**config.mk**
```make
export PLATFORM = ihp-sg13g2
export DESIGN_NAME = sar_search_controller
export DESIGN_NICKNAME = d
export VERILOG_FILES = /design/src/rtl/sar_pkg.sv /design/src/rtl/sar_bit_mask.sv /design/src/rtl/sar_search_controller.sv
export SDC_FILE = /design/constraint.sdc
export NUM_CORES = 1
export LEC_CHECK = 0
export ABC_AREA = 1
export BUFFER_PORTS_ARGS = -buffer_cell sg13g2_buf_2
export CORE_AREA = 18 18 81 84
export DETAILED_ROUTE_END_ITERATION = 10
export DIE_AREA = 0 0 99 102
export GPL_TIMING_DRIVEN = 1
export HOLD_SLACK_MARGIN = 0.08
export RECOVER_POWER = 100
export SLEW_MARGIN = 20
export SYNTH_ARGS = -nofsm -noshare
export SYNTH_HDL_FRONTEND = slang
export SYNTH_HIERARCHICAL = 1
export SYNTH_SLANG_ARGS = --single-unit
```
**constraint.sdc**
```tcl
create_clock -name clk -period 1.1 [get_ports clk]
set_clock_uncertainty 0.1 [all_clocks]
set_input_delay 0.11 -clock clk [delete_from_list [all_inputs] [get_ports clk]]
set_output_delay 0.11 -clock clk [all_outputs]
set_load 0.005 [all_outputs]
```
**src/rtl/sar_pkg.sv**
```systemverilog
// Shared definitions for the successive-approximation search engine:
// state encodings, default width and comparator flag codes.
package sar_pkg;

   localparam int WIDTH_DEF = 4;

   typedef enum logic [1:0] {
      S_IDLE = 2'd0,
      S_TEST = 2'd1,
      S_DONE = 2'd2
   } sar_state_e;

   // Comparator result packed as {greater, lesser, equal}
   localparam logic [2:0] FLAG_GT = 3'b100;
   localparam logic [2:0] FLAG_LT = 3'b010;
   localparam logic [2:0] FLAG_EQ = 3'b001;

endpackage

```
**src/rtl/sar_bit_mask.sv**
```systemverilog
// Bit-index to one-hot mask decoder, used to set and clear single trial bits.
module sar_bit_mask #(
   parameter int WIDTH = 4,
   parameter int IW    = 2
) (
   input  logic [IW-1:0]    idx,
   output logic [WIDTH-1:0] mask
);

   always_comb begin
      mask      = '0;
      mask[idx] = 1'b1;
   end

endmodule

```
**src/rtl/sar_search_controller.sv**
```systemverilog
// Binary search engine: drives a trial value into an external magnitude
// comparator and narrows it one bit per test until the unknown is recovered.
module sar_search_controller
   import sar_pkg::*;
#(
   parameter int WIDTH = WIDTH_DEF
) (
   input  logic             clk,
   input  logic             rst_n,
   input  logic             start,
   input  logic             abort,
   input  logic             greater,
   input  logic             lesser,
   input  logic             equal,
   output logic [WIDTH-1:0] trial,
   output logic             busy,
   output logic             done,
   output logic [WIDTH-1:0] result,
   output logic             hit,
   output logic             error,
   output logic [1:0]       state_dbg
);

   localparam int IW = (WIDTH > 1) ? $clog2(WIDTH) : 1;
   localparam logic [WIDTH-1:0] TOP_BIT = {1'b1, {(WIDTH-1){1'b0}}};

   sar_state_e       state;
   logic [IW-1:0]    idx;
   logic [IW-1:0]    idx_next;
   logic [WIDTH-1:0] cur_mask;
   logic [WIDTH-1:0] next_mask;
   logic [WIDTH-1:0] tested;
   logic [2:0]       flags;

   assign idx_next  = idx - IW'(1);
   assign flags     = {greater, lesser, equal};
   assign state_dbg = state;

   sar_bit_mask #(.WIDTH(WIDTH), .IW(IW)) u_cur_mask (
      .idx  (idx),
      .mask (cur_mask)
   );

   sar_bit_mask #(.WIDTH(WIDTH), .IW(IW)) u_next_mask (
      .idx  (idx_next),
      .mask (next_mask)
   );

   // Trial with the bit under test resolved: cleared when trial overshoots
   assign tested = greater ? (trial & ~cur_mask) : trial;

   always_ff @(posedge clk or negedge rst_n) begin
      if (!rst_n) begin
         state  <= S_IDLE;
         trial  <= '0;
         result <= '0;
         busy   <= 1'b0;
         done   <= 1'b0;
         hit    <= 1'b0;
         error  <= 1'b0;
         idx    <= IW'(WIDTH-1);
      end else begin
         case (state)
            S_IDLE: begin
               done <= 1'b0;
               if (start && !abort) begin
                  trial <= TOP_BIT;
                  idx   <= IW'(WIDTH-1);
                  hit   <= 1'b0;
                  error <= 1'b0;
                  busy  <= 1'b1;
                  state <= S_TEST;
               end
            end
            S_TEST: begin
               if (abort) begin
                  trial <= '0;
                  busy  <= 1'b0;
                  state <= S_IDLE;
               end else begin
                  case (flags)
                     FLAG_EQ: begin
                        result <= trial;
                        hit    <= 1'b1;
                        busy   <= 1'b0;
                        done   <= 1'b1;
                        state  <= S_DONE;
                     end
                     FLAG_GT, FLAG_LT: begin
                        if (idx != '0) begin
                           trial <= tested | next_mask;
                           idx   <= idx_next;
                        end else begin
                           trial  <= tested;
                           result <= tested;
                           hit    <= 1'b0;
                           busy   <= 1'b0;
                           done   <= 1'b1;
                           state  <= S_DONE;
                        end
                     end
                     default: begin
                        // zero or several flags: comparator fault
                        error  <= 1'b1;
                        result <= trial;
                        busy   <= 1'b0;
                        done   <= 1'b1;
                        state  <= S_DONE;
                     end
                  endcase
               end
            end
            S_DONE: begin
               done  <= 1'b0;
               state <= S_IDLE;
               if (abort) trial <= '0;
            end
            default: begin
               busy  <= 1'b0;
               done  <= 1'b0;
               state <= S_IDLE;
            end
         endcase
      end
   end

endmodule

```
# Yosys cells after proc, flatten, opt, wreduce, memory -nomap -nowiden

Cells that the tools add are included.

Register bits: 16
Input port bits: 7
Output and inout port bits: 14
Logic and storage cells: 91

Add/subtract/negate cells: 1
Magnitude comparators: 4
Equal/unequal tests: 16
Muxes and demuxes: 39
Bitwise logic cells: 5
Reductions and logical operators: 18

Operator list:

| kind                 | count |
|---|---|
| $mux W4              | 8 |
| $mux W2              | 8 |
| $mux W1              | 14 |
| $ne A2 B2 Y1 const B | 7 |
| $pmux W4 S3          | 1 |
| $reduce_and A5 Y1    | 2 |
| $pmux W2 S2          | 2 |
| $reduce_and A4 Y1    | 2 |
| $lt A2 B3 Y1 const B | 2 |
| $ne A3 B3 Y1 const B | 2 |
| $pmux W1 S2          | 3 |
| $reduce_and A3 Y1    | 2 |
| $and A4 B4 Y4        | 1 |
| $demux W1 S2         | 2 |
| $ge A2 B1 Y1 const B | 2 |
| $ne A4 B4 Y1 const B | 1 |
| $not A4 Y4           | 1 |
| $or A4 B4 Y4         | 1 |
| $reduce_and A2 Y1    | 2 |
| $reduce_bool A2 Y1   | 2 |
| $eq A3 B1 Y1 const B | 1 |
| $eq A3 B2 Y1 const B | 1 |
| $eq A3 B3 Y1 const B | 1 |
| $logic_and A1 B1 Y1  | 3 |
| other kinds (11)     | 12 |

# Depth between registers and ports, before layout

Gate-level depths: netlist of the first run.

Depth after elaboration: 12
Gate-level depth with buffers: 9
Depth with buffers taken out: 9

# Modules after synthesis

The synthesis of the first run kept the hierarchy.

By module, submodules not included:

| module                | times used | cells each | area an instance (um^2) |
|---|---|---|---|
| sar_search_controller | 1          | 103        | 1493.2 |
| sar_bit_mask          | 2          | 7          | 61.7 |

# Worst setup path after synthesis of the first run

Ideal clock, no wire load.

Path kind: flip-flop to flip-flop
From: reg idx[0]
To: reg trial[3]
Library setup time: 0.128 ns
Data arrival time: 0.808 ns
Data required time: 0.872 ns
Slack: 0.064 ns
Stages on the path, launching flop included: 8
Period minus slack after synthesis: 1.036 ns
Cells stage by stage: dfrbpq_1 > xnor2_1 > nand2_2 > inv_2 > a22oi_1 > nor2_1 > nor2b_1 > o21ai_1

Elaborated cells on any way between the ends: 20
Those cells by class: add/sub (1); order compare (4); mux (9); bitwise (3); reduce/logical (3)

RTL lines:

| element                                                            | line                        | RTL |
|---|---|---|
| start, declared                                                    | sar_search_controller.sv:28 | `logic [IW-1:0] idx;` |
| start signal, assigned                                             | sar_search_controller.sv:61 | `idx <= IW'(WIDTH-1);` |
| start signal, assigned                                             | sar_search_controller.sv:68 | `idx <= IW'(WIDTH-1);` |
| start signal, assigned                                             | sar_search_controller.sv:92 | `idx <= idx_next;` |
| $sub A2 B1 Y2 (*)                                                  | sar_search_controller.sv:35 | `assign idx_next = idx - IW'(1);` |
| net idx_next[1]                                                    | sar_search_controller.sv:29 | `logic [IW-1:0] idx_next;` |
| $lt A2 B3 Y1 (not written as such) or $ge A2 B1 Y1 (tied branches) | sar_bit_mask.sv:12          | `mask[idx] = 1'b1;` |
| $logic_and A1 B1 Y1 (not written as such)                          | sar_bit_mask.sv:12          |  |
| $mux W1 (not written as such)                                      | sar_bit_mask.sv:12          |  |
| $demux W1 S2 (*)                                                   | sar_bit_mask.sv:12          |  |
| net next_mask[3]                                                   | sar_search_controller.sv:31 | `logic [WIDTH-1:0] next_mask;` |
| $or A4 B4 Y4 (*)                                                   | sar_search_controller.sv:91 | `trial <= tested \| next_mask;` |
| $mux W4 (*)                                                        | sar_search_controller.sv:90 | `if (idx != '0) begin` |
| $mux W4 (*)                                                        | sar_search_controller.sv:81 | `case (flags)` |
| $mux W4 (*)                                                        | sar_search_controller.sv:76 | `if (abort) begin` |
| $pmux W4 S3 (*)                                                    | sar_search_controller.sv:63 | `case (state)` |
| end signal, assigned                                               | sar_search_controller.sv:91 |  |
| end signal, assigned                                               | sar_search_controller.sv:94 | `trial <= tested;` |
| end, declared                                                      | sar_search_controller.sv:15 | `output logic [WIDTH-1:0] trial,` |

The timed path passes the listed nets; every way through them passes the cells marked *. The select of a mux whose other input is x is not followed.
A chain may end at the register's enable or synchronous reset.

# Worst setup path after layout of the first run

From: in start
To: reg idx[1]

Cells in the longest elaborated chain, start to end: 3

RTL lines:

| element                     | line                        | RTL |
|---|---|---|
| start, declared             | sar_search_controller.sv:10 | `input logic start,` |
| $logic_and A1 B1 Y1         | sar_search_controller.sv:66 | `if (start && !abort) begin` |
| $ne A2 B2 Y1 (no line)      | n/a                         |  |
| $reduce_and A5 Y1 (no line) | n/a                         |  |

Every way passes these cells.

==> metrics.csv, run 1 <==
metric;value;unit
fin_cells;155;
synth_cells;117;
max_slew.worst_pin.slew;215;ps
regArea;789;µm²
cp.required;1060;ps
utilization;0.488;
startpoint_type;input port;
coreArea;4010;µm²
synth.net_count;124;
synth_mux_area_frac;0;
ios;21;
yosysUniqueCellTypes;17;
drt_iter0_markers;86;
powerDensity;778;nW/µm²
synth_warnings;5;
clk_transition_reported_paths;50;ps
cp_max_fo;5;
netlist_area;1620;µm²
grt_pass1_vias;842;
core.rowCount;17;
synth_xor_xnor_area_share;0.00898;
multi_input_area;724;µm²
finalPower;0.00152;W
dp_slack;19.1;ps
post_drt_wl_per_cell;19.9;µm
setup_viol;0;
synth_compound_area_frac;0.130;
overflow;0;
initial_utilization;0.403;
antenna_found_initial;0;
max_slew_margin;0.914;
dpl-instance-area;1870;µm²
numClockSinks;16;
setup_ws;5.54;ps
drv_fanout;0;
crit_arrival;1060;ps
cts_tree;done;
stdcell_area;1960;µm²
yosysSeqAreaShare;0.485;
die_w;99;µm
drv_slew;0;
cts_root_buffer;buf_2;
status;finished, final reports clean;
gp_congestion;0.449;
via_per_inst;5.40;
hold_viol_final;0;
num_tap_cells;0;
finalCritPeriodShare;0.995;
cts_buffer_depth;2;
finalCriticalPeriod;1090;ps
cts_made_buffers;5;
syn_avg_cell_area;13.8;µm²
synth-seq-cells;16;
clock_latency;190;ps
dp_hpwl;2450;µm
drc;0;
chipHeight;102;µm
diodes;0;
area_growth;21.1;%
crit_path_end_kind;flop;
fmax;914;MHz
vias;837;
dr.pass1.iters;4;
wl;3080;µm
track_usage;0.0481;
fillers;266;
synth-simple-area-share;0.302;
grt_max_degree;9;
die_area;10100;µm²
crit_type;input port to flop;
final_cell_mix;nand2_1 (28), buf_1 (22), dfrbpq_1 (13), buf_2 (13), o21ai_1 (12);
drv_cap;0;
dp.cells;146;
layout-drive-gt1-share;0.245;
grt_pass1_wl;5030;µm
nets;164;
synth_comb_area_leader;simple AND/OR/NAND/NOR gates;
max-vdd-ir-drop;4.54;mV
io_buffers;20;
antenna_left;0;
h-tree-depth;2;
p_leak;132;nW
mostFrequentLayoutCell;nand2_1;
hp-class;input port to flop;
==> sequential cells by signal, summed over array words and instances, names as in the netlist <==
signal,count
state_dbg,2
trial,4
idx,2
busy,1
done,1
hit,1
error,1
result,4
==> cells by family (layout without fill, tap and decap cells) <==
family                 count (synthesis)  count (layout)
AND/OR/NAND/NOR                       60              60
XOR/XNOR                               1               1
AO/OA/AOI/OAI                         23              23
flip-flops                            16              16
buffers and inverters                 17              55
==> cells in the mapped netlist <==
| master | count | share of area |
|---|---|---|
| o21ai_1 | 12 | 0.067 |
| dfrbpq_1 | 16 | 0.48 |
| nor2_1 | 11 | 0.049 |
| inv_2 | 6 | 0.027 |
| and2_1 | 1 | 0.0056 |
| nand2_1 | 30 | 0.13 |
| nand4_1 | 1 | 0.0067 |
| nor2b_1 | 4 | 0.022 |
| nand2_2 | 2 | 0.013 |
| nand3_1 | 3 | 0.017 |
| inv_4 | 3 | 0.020 |
| a22oi_1 | 1 | 0.0067 |
| nand2b_1 | 1 | 0.0056 |
| inv_1 | 8 | 0.027 |
| nor2_2 | 7 | 0.047 |
| xnor2_1 | 1 | 0.0090 |
| a21oi_1 | 10 | 0.056 |
==> metrics by stage <==
step,hold slack (ps),setup TNS [ps]
after floorplan,107,0
after global placement,178,0
after detailed placement,182,0
after CTS,105,0
after global routing,93.0,-169
final,94.2,0
==> final cells by class <==
class	count	area share
Sequential cell	16	0.403
Multi-Input combinational cell	84	0.370
Timing Repair Buffer	33	0.143
Inverter	17	0.0612
Clock buffer	5	0.0232
==> critical path: stages <==
cell           delay, ps
dlygate4sd3_1        350
buf_2                 80
nand4_1              210
o21ai_1               90
buf_2                120
nand2_1               60
o21ai_1               40
==> repair_timing <==
item,in CTS,in global routing
setup buffers,0,2
endpoints found under the setup margin,0,11
gates resized for setup,0,6
hold buffers,2,0
endpoints found under the hold margin,4,0
==> final timing paths <==
kind	from	endpoint	slack [ps]	cells past startpoint
worst max-delay path	start	idx[1]$_DFFE_PN1P_	6	7
worst min-delay path	abort	state_dbg[1]$_DFFE_PN0P_	90	4
worst max register to register	idx[0]$_DFFE_PN1P_	idx[1]$_DFFE_PN1P_	40	6
worst min register to register	hit$_DFFE_PN0P_	hit$_DFFE_PN0P_	190	2
max in group asynchronous	rst_n	error$_DFFE_PN0P_	200	3
min in group asynchronous	rst_n	trial[2]$_DFFE_PN0P_	410	2
==> report_power, final <==
group | switching, W | internal [W]
Sequential | 0.0000411 | 0.000927
Combinational | 0.000198 | 0.000142
Clock | 0.000125 | 0.0000898
==> routing by layer <==
layer,routed length [µm],global-route usage,vias to the layer above
Metal1,-,-,458
Metal5,0,0,-
Metal3,1120,0.0650,19
Metal4,96,0,0
Metal2,1870,0.134,360
Note: power is estimated with default switching activity, not from simulation.
==> run 2: changes to the inputs <==
Settings changed: ABC_AREA 1 to unset, PLACE_DENSITY set to 0.68.
==> run 2 against run 1 <==
Total power fell by 6.6%; worst setup slack improved by 54 ps; sequential power fell by 5.1%; fmax rose by 5.2%; register-to-register slack improved by 20 ps; design area rose by 8.2%; combinational power fell by 17%; critical endpoint is now trial[3]$_DFFE_PN0P_; largest cell class is now multi-input gates.
==> metrics.csv, run 2 <==
metric;value;unit;change
powerDensity;671;nW/µm²;was 778 nW/µm²
fin_hold_ws;123;ps;was 94.2 ps
final_cell_mix;buf_1 (27), o21ai_1 (20), buf_2 (15);;was nand2_1 (28), buf_1 (22), dfrbpq_1 (13), buf_2 (13), o21ai_1 (12)
mostFrequentLayoutCell;buf_1;;was nand2_1
post_drt_wl_per_cell;23.5;µm;was 19.9 µm
antenna_found_initial;0;;unchanged
fin_cells;159;;was 155
synth-seq-cells;16;;unchanged
fillers;253;;was 266
rrSetupSlack;60;ps;was 40 ps
dp_hpwl;2930;µm;was 2450 µm
hp-start;equal;;was abort
dr.pass1.iters;4;;unchanged
setup_viol;0;;unchanged
initial_utilization;0.439;;was 0.403
die_area;10100;µm²;unchanged
min_path_cells;4;;unchanged
diodes;0;;unchanged
cp.required;1070;ps;was 1060 ps
yosysMostFrequentCell;o21ai_1;;was nand2_1
overflow;0;;unchanged
clk_transition_reported_paths;50;ps;about the same
antenna_left;0;;unchanged
drc;0;;unchanged
rsz0062_at_grt;false;;
crit_path_end_kind;flop;;unchanged
synth_cells;119;;was 117
clock_latency;180;ps;was 190 ps
timing.rr.end;trial[3]$_DFFE_PN0P_;;was idx[1]$_DFFE_PN1P_
cts_tree;done;;unchanged
drv_fanout;0;;unchanged
io_buffers;20;;unchanged
synth_warnings;5;;unchanged
synth_top_area_share;0.445;;was 0.485
syn_avg_cell_area;14.8;µm²;was 13.8 µm²
drt_iter0_markers;94;;was 86
hp-class;input port to flop;;unchanged
chipHeight;102;µm;unchanged
grt_pass1_vias;971;;was 842
top_regs;result x4, trial x4;;unchanged
drv_cap;0;;unchanged
cts_buffer_depth;2;;unchanged
p_leak;125;nW;was 132 nW
synth_area_leader_cell;dfrbpq_1;;unchanged
fmax;961;MHz;was 914 MHz
gp_congestion;0.460;;was 0.449
nets;168;;was 164
coreArea;4010;µm²;unchanged
grt_max_degree;9;;unchanged
crit_type;flop to flop;;was input port to flop
finalCriticalPeriod;1040;ps;was 1090 ps
final.setup.tns;0;ps;unchanged
drv_slew;0;;unchanged
track_usage;0.0566;;was 0.0481
netlist_area;1760;µm²;was 1620 µm²
ys_top_cells_by_area;dfrbpq_1 (44%), o21ai_1 (10%), a21oi_1 (4.1%);;was dfrbpq_1 (48%), nand2_1 (13%), o21ai_1 (6.7%)
finalCritPeriodShare;0.946;;was 0.995
core.rowCount;17;;unchanged
cts_root_buffer;buf_2;;unchanged
yosysUniqueCellTypes;28;;was 17
die_w;99;µm;unchanged
grt_pass1_wl;6100;µm;was 5030 µm
r2r_cells;5;;was 6
utilization;0.529;;was 0.488
via_per_inst;6.24;;was 5.40
num_tap_cells;0;;unchanged
cts_made_buffers;5;;unchanged
cp_max_fo;5;;unchanged
dp.cells;150;;was 146
synth_common_cells;o21ai_1 (20), dfrbpq_1 (16), inv_1 (11);;was nand2_1 (30), dfrbpq_1 (16), o21ai_1 (12)
reg2reg_from;state_dbg[0]$_DFFE_PN0P_;;was idx[0]$_DFFE_PN1P_
ios;21;;unchanged
hold_end;idx[1]$_DFFE_PN1P_;;was state_dbg[1]$_DFFE_PN0P_
numClockSinks;16;;unchanged
wl;3740;µm;was 3080 µm
vias;992;;was 837
synth_ff_type;dfrbpq_1;;unchanged
area_growth;20.3;%;was 21.1%
max-vdd-ir-drop;4.17;mV;was 4.54 mV
layout-drive-gt1-share;0.164;;was 0.245
max_slew.worst_pin.slew;240;ps;was 215 ps
crit_arrival;1010;ps;was 1060 ps
status;finished, final reports clean;;unchanged
h-tree-depth;2;;unchanged
synth.net_count;126;;was 124
max_slew_margin;0.904;;was 0.914
hold_viol_final;0;;unchanged
startpoint_type;flop;;was input port
yosysSeqAreaShare;0.445;;was 0.485
run 2: cell types whose count changed after synthesis, sizes merged, moves of 4 or more:
cell | previous run | this run
buf | 0 | 6
nor2 | 18 | 9
nand2 | 32 | 8
nor4 | 0 | 5
nor2b | 4 | 8
inv | 17 | 11
o21ai | 12 | 20
run 2: worst max path at each step:
stage / start / endpoint / slack, ps
after floorplan: state_dbg[0]$_DFFE_PN0P_ / trial[3]$_DFFE_PN0P_ / 40
after global placement: lesser / trial[3]$_DFFE_PN0P_ / 40
after detailed placement: lesser / trial[3]$_DFFE_PN0P_ / 20
after CTS: state_dbg[0]$_DFFE_PN0P_ / trial[3]$_DFFE_PN0P_ / 5
after global routing: state_dbg[0]$_DFFE_PN0P_ / trial[0]$_DFFE_PN0P_ / 2
final: state_dbg[0]$_DFFE_PN0P_ / trial[3]$_DFFE_PN0P_ / 60
run 2: cells by family (layout without fill, tap and decap cells):
group,after synthesis,in the layout,synth area share
mux,3,3,0.0319
compound gates,32,32,0.174
xor+xnor,3,3,0.0247
flops,16,16,0.445
buf+inv,17,57,0.0690
simple gates,48,48,0.255
run 2: cell type report:
class                           count  area (µm²)  share of cell area
Inverter                           11        63.5              0.0300
Clock buffer                        5        45.4              0.0214
Timing Repair Buffer               41         357               0.169
Sequential cell                    16         787               0.372
Multi-Input combinational cell     86         865               0.408
run 2: layer usage:
layer	wire length [µm]	vias up	global-route usage
Metal1	-	510	-
Metal2	1880	438	0.146
Metal3	1630	42	0.0862
Metal4	209	2	0
Metal5	23	-	0
run 2: repair_timing:
action / 4_1_cts / 5_1_grt
resized for setup: 0 / 8
setup endpoints to repair: 0 / 9
hold buffers: 2 / 0
hold endpoints to repair: 4 / 0
setup buffers: 0 / 2
run 2: where the power goes:
group / total [W] / switching (W) / internal, W
Sequential: 0.000919 / 0.0000339 / 0.000885
Combinational: 0.000283 / 0.000149 / 0.000134
Clock: 0.000220 / 0.000130 / 0.0000899
Total: 0.00142 / 0.000312 / 0.00111
run 2: worst max-delay path: stages (launching register included):
cell	delay, ps
dfrbpq_1	230
inv_1	110
a221oi_1	170
buf_2	130
nor3_2	50
mux2_1	130
run 2: metrics by stage:
stage	area (µm²)	total power, W	setup WS, ps
floorplan	1760	0.00108	42.3
global placement	2030	0.00121	44.5
detailed placement	2030	0.00121	18.4
CTS	2110	0.00144	4.52
global route	2120	0.00151	2.29
finish	2120	0.00142	59.7
==> run 3: changes to the inputs <==
Settings changed: CELL_PAD_IN_SITES_DETAIL_PLACEMENT set to 1, CELL_PAD_IN_SITES_GLOBAL_PLACEMENT set to 1, CORE_AREA 18 18 81 84 to unset, CORE_UTILIZATION set to 44, CTS_BUF_LIST set to sg13g2_buf_4 sg13g2_buf_8, DIE_AREA 0 0 99 102 to unset, PLACE_DENSITY 0.68 to unset, PLACE_DENSITY_LB_ADDON set to 0.1.
==> run 3 against run 2 <==
Non-clock buffer count fell by 2; die area fell by 4.4%; sequential power rose by 0.5%; register-to-register slack improved by 20 ps; clock power rose by 38%; total power rose by 6.7%; critical path depth did not move; cell count fell by 1.3%; utilization rose by 3.4 points; via count fell by 1.1%; sequential share of layout area fell by 0.23 points; largest cell class unchanged; highest routed layer is now Metal4.
==> metrics.csv, run 3 (synthesis gave the netlist of run 2 again) <==
metric;value;unit;change
max_slew.worst_pin.slew;202;ps;was 240 ps
overflow;0;;unchanged
cts_root_buffer;buf_4;;was buf_2
clk_transition_reported_paths;40;ps;was 50 ps
post_drt_wl_per_cell;26.7;µm;was 23.5 µm
crit_type;flop to flop;;unchanged
p_leak;95.1;nW;was 125 nW
powerDensity;710;nW/µm²;was 671 nW/µm²
layout-drive-gt1-share;0.197;;was 0.164
grt_pass1_wl;6440;µm;was 6100 µm
fin_hold_ws;92.3;ps;was 123 ps
final_cell_mix;buf_1 (25), o21ai_1 (20), dfrbpq_1 (13), buf_2 (13), inv_1 (10);;was buf_1 (27), o21ai_1 (20), buf_2 (15)
initial_utilization;0.463;;was 0.439
area_growth;21.3;%;was 20.3%
cts_tree;done;;unchanged
antenna_found_initial;0;;unchanged
h-tree-depth;2;;unchanged
hp-class;input port to flop;;unchanged
crit_family;simple AND/OR/NAND/NOR gates;;was buffers and inverters
dp_slack;-42.3;ps;was 18.4 ps
num_tap_cells;0;;unchanged
worst_path_max_delay_cell;dfrbpq_2;;was dfrbpq_1
drv_slew;0;;unchanged
nets;166;;was 168
fmax;976;MHz;was 961 MHz
cp.required;1070;ps;about the same
track_usage;0.0651;;was 0.0566
numClockSinks;16;;unchanged
drc;0;;unchanged
cp_num_buf_inv;2;;unchanged
cp_slowest_stage_delay;220;ps;was 230 ps
coreArea;3800;µm²;was 4010 µm²
finalCriticalPeriod;1020;ps;was 1040 ps
wl;4200;µm;was 3740 µm
grt_max_degree;9;;unchanged
vias;981;;was 992
stdcell_area;2140;µm²;was 2120 µm²
ios;21;;unchanged
cts_buffer_depth;2;;unchanged
finalCritPeriodShare;0.931;;was 0.946
finalPower;0.00152;W;was 0.00142 W
drv_fanout;0;;unchanged
setup_ws;75.7;ps;was 59.7 ps
via_per_inst;6.25;;was 6.24
dr.pass1.iters;4;;unchanged
crit_path_cell_trace;inv_1 > buf_1 > nor2_1 > a221oi_1 > or3_1;;was inv_1 > a221oi_1 > buf_2 > nor3_2 > mux2_1
io_buffers;20;;unchanged
chipHeight;98.3;µm;was 102 µm
drv_cap;0;;unchanged
hold_viol_final;0;;unchanged
die_w;98.3;µm;was 99 µm
gp_congestion;0.455;;was 0.460
antenna_left;0;;unchanged
grt_pass1_vias;999;;was 971
fillers;283;;was 253
status;finished, final reports clean;;unchanged
crit_arrival;990;ps;was 1010 ps
startpoint_type;flop;;unchanged
drt-metal2-wl;2340;µm;was 1880 µm
top_regs;result x4, trial x4;;unchanged
cp_max_fo;6;;was 5
diodes;0;;unchanged
cts_made_buffers;5;;unchanged
route.metal3.wl;1780;µm;was 1630 µm
crit_path_end_kind;flop;;unchanged
max_slew_margin;0.919;;was 0.904
dpl-instance-area;1990;µm²;was 2030 µm²
dp_hpwl;3240;µm;was 2930 µm
max-vdd-ir-drop;6.46;mV;was 4.17 mV
clock_latency;190;ps;was 180 ps
rsz0062_at_grt;false;;unchanged
wl_metal4;85;µm;was 209 µm
setup_viol;0;;unchanged
mostFrequentLayoutCell;buf_1;;unchanged
die_area;9660;µm²;was 10,100 µm²
core.rowCount;16;;was 17
drt_iter0_markers;54;;was 94
[run 3: tightest hold or removal path: cells and delay by family]
family	cells	cell delay (ps)
compound gates	1	60
buf+inv	1	90
simple gates	2	90
[run 3: path summary, 6_finish.rpt]
path / start / endpoint / slack, ps / cells past startpoint
min reg2reg: result[0]$_DFFE_PN0P_ / result[0]$_DFFE_PN0P_ / 190 / 2
max: state_dbg[0]$_DFFE_PN0P_ / hit$_DFFE_PN0P_ / 80 / 5
min in group asynchronous: rst_n / idx[0]$_DFFE_PN1P_ / 510 / 2
max reg2reg: state_dbg[0]$_DFFE_PN0P_ / hit$_DFFE_PN0P_ / 80 / 5
max in group asynchronous: rst_n / result[3]$_DFFE_PN0P_ / 180 / 3
min: abort / done$_DFFE_PN0P_ / 90 / 4
[run 3: metal layers]
layer | share of wire | global-route usage | vias to the layer above
Metal5 | 0 | 0 | -
Metal4 | 0.020 | 0 | 0
Metal3 | 0.42 | 0.0959 | 14
Metal2 | 0.56 | 0.175 | 463
Metal1 | - | - | 504
[run 3: report_power, final]
| group | internal, W | total (W) | switching [W] |
|---|---|---|---|
| registers | 0.000889 | 0.000924 | 0.0000346 |
| logic | 0.000131 | 0.000289 | 0.000158 |
| clock network | 0.000166 | 0.000304 | 0.000138 |
[run 3: area by class of cell]
cell class,instances,area [µm²],area share
multi-input cells,86,898,0.420
flip-flops and latches,16,789,0.369
repair buffers,39,316,0.148
clock buffers,5,72.6,0.0340
inverters,11,61.7,0.0289
[run 3: stage by stage]
step | utilization | cells | setup TNS, ps
2_1_floorplan | - | 119 | 0
5_1_grt | 0.562 | 157 | 0
3_3_place_gp | 0.524 | 148 | -86.6
4_1_cts | 0.552 | 154 | 0
3_5_place_dp | 0.524 | 148 | -107
6_report | 0.562 | 157 | 0
[run 3: timing repair]
item                                   in CTS  in global routing
pin swaps                                   0                  1
setup buffers                               0                  3
gates resized for setup                     3                  9
setup endpoints to repair                   3                 10
hold buffers                                1                  0
endpoints found under the hold margin       4                  0
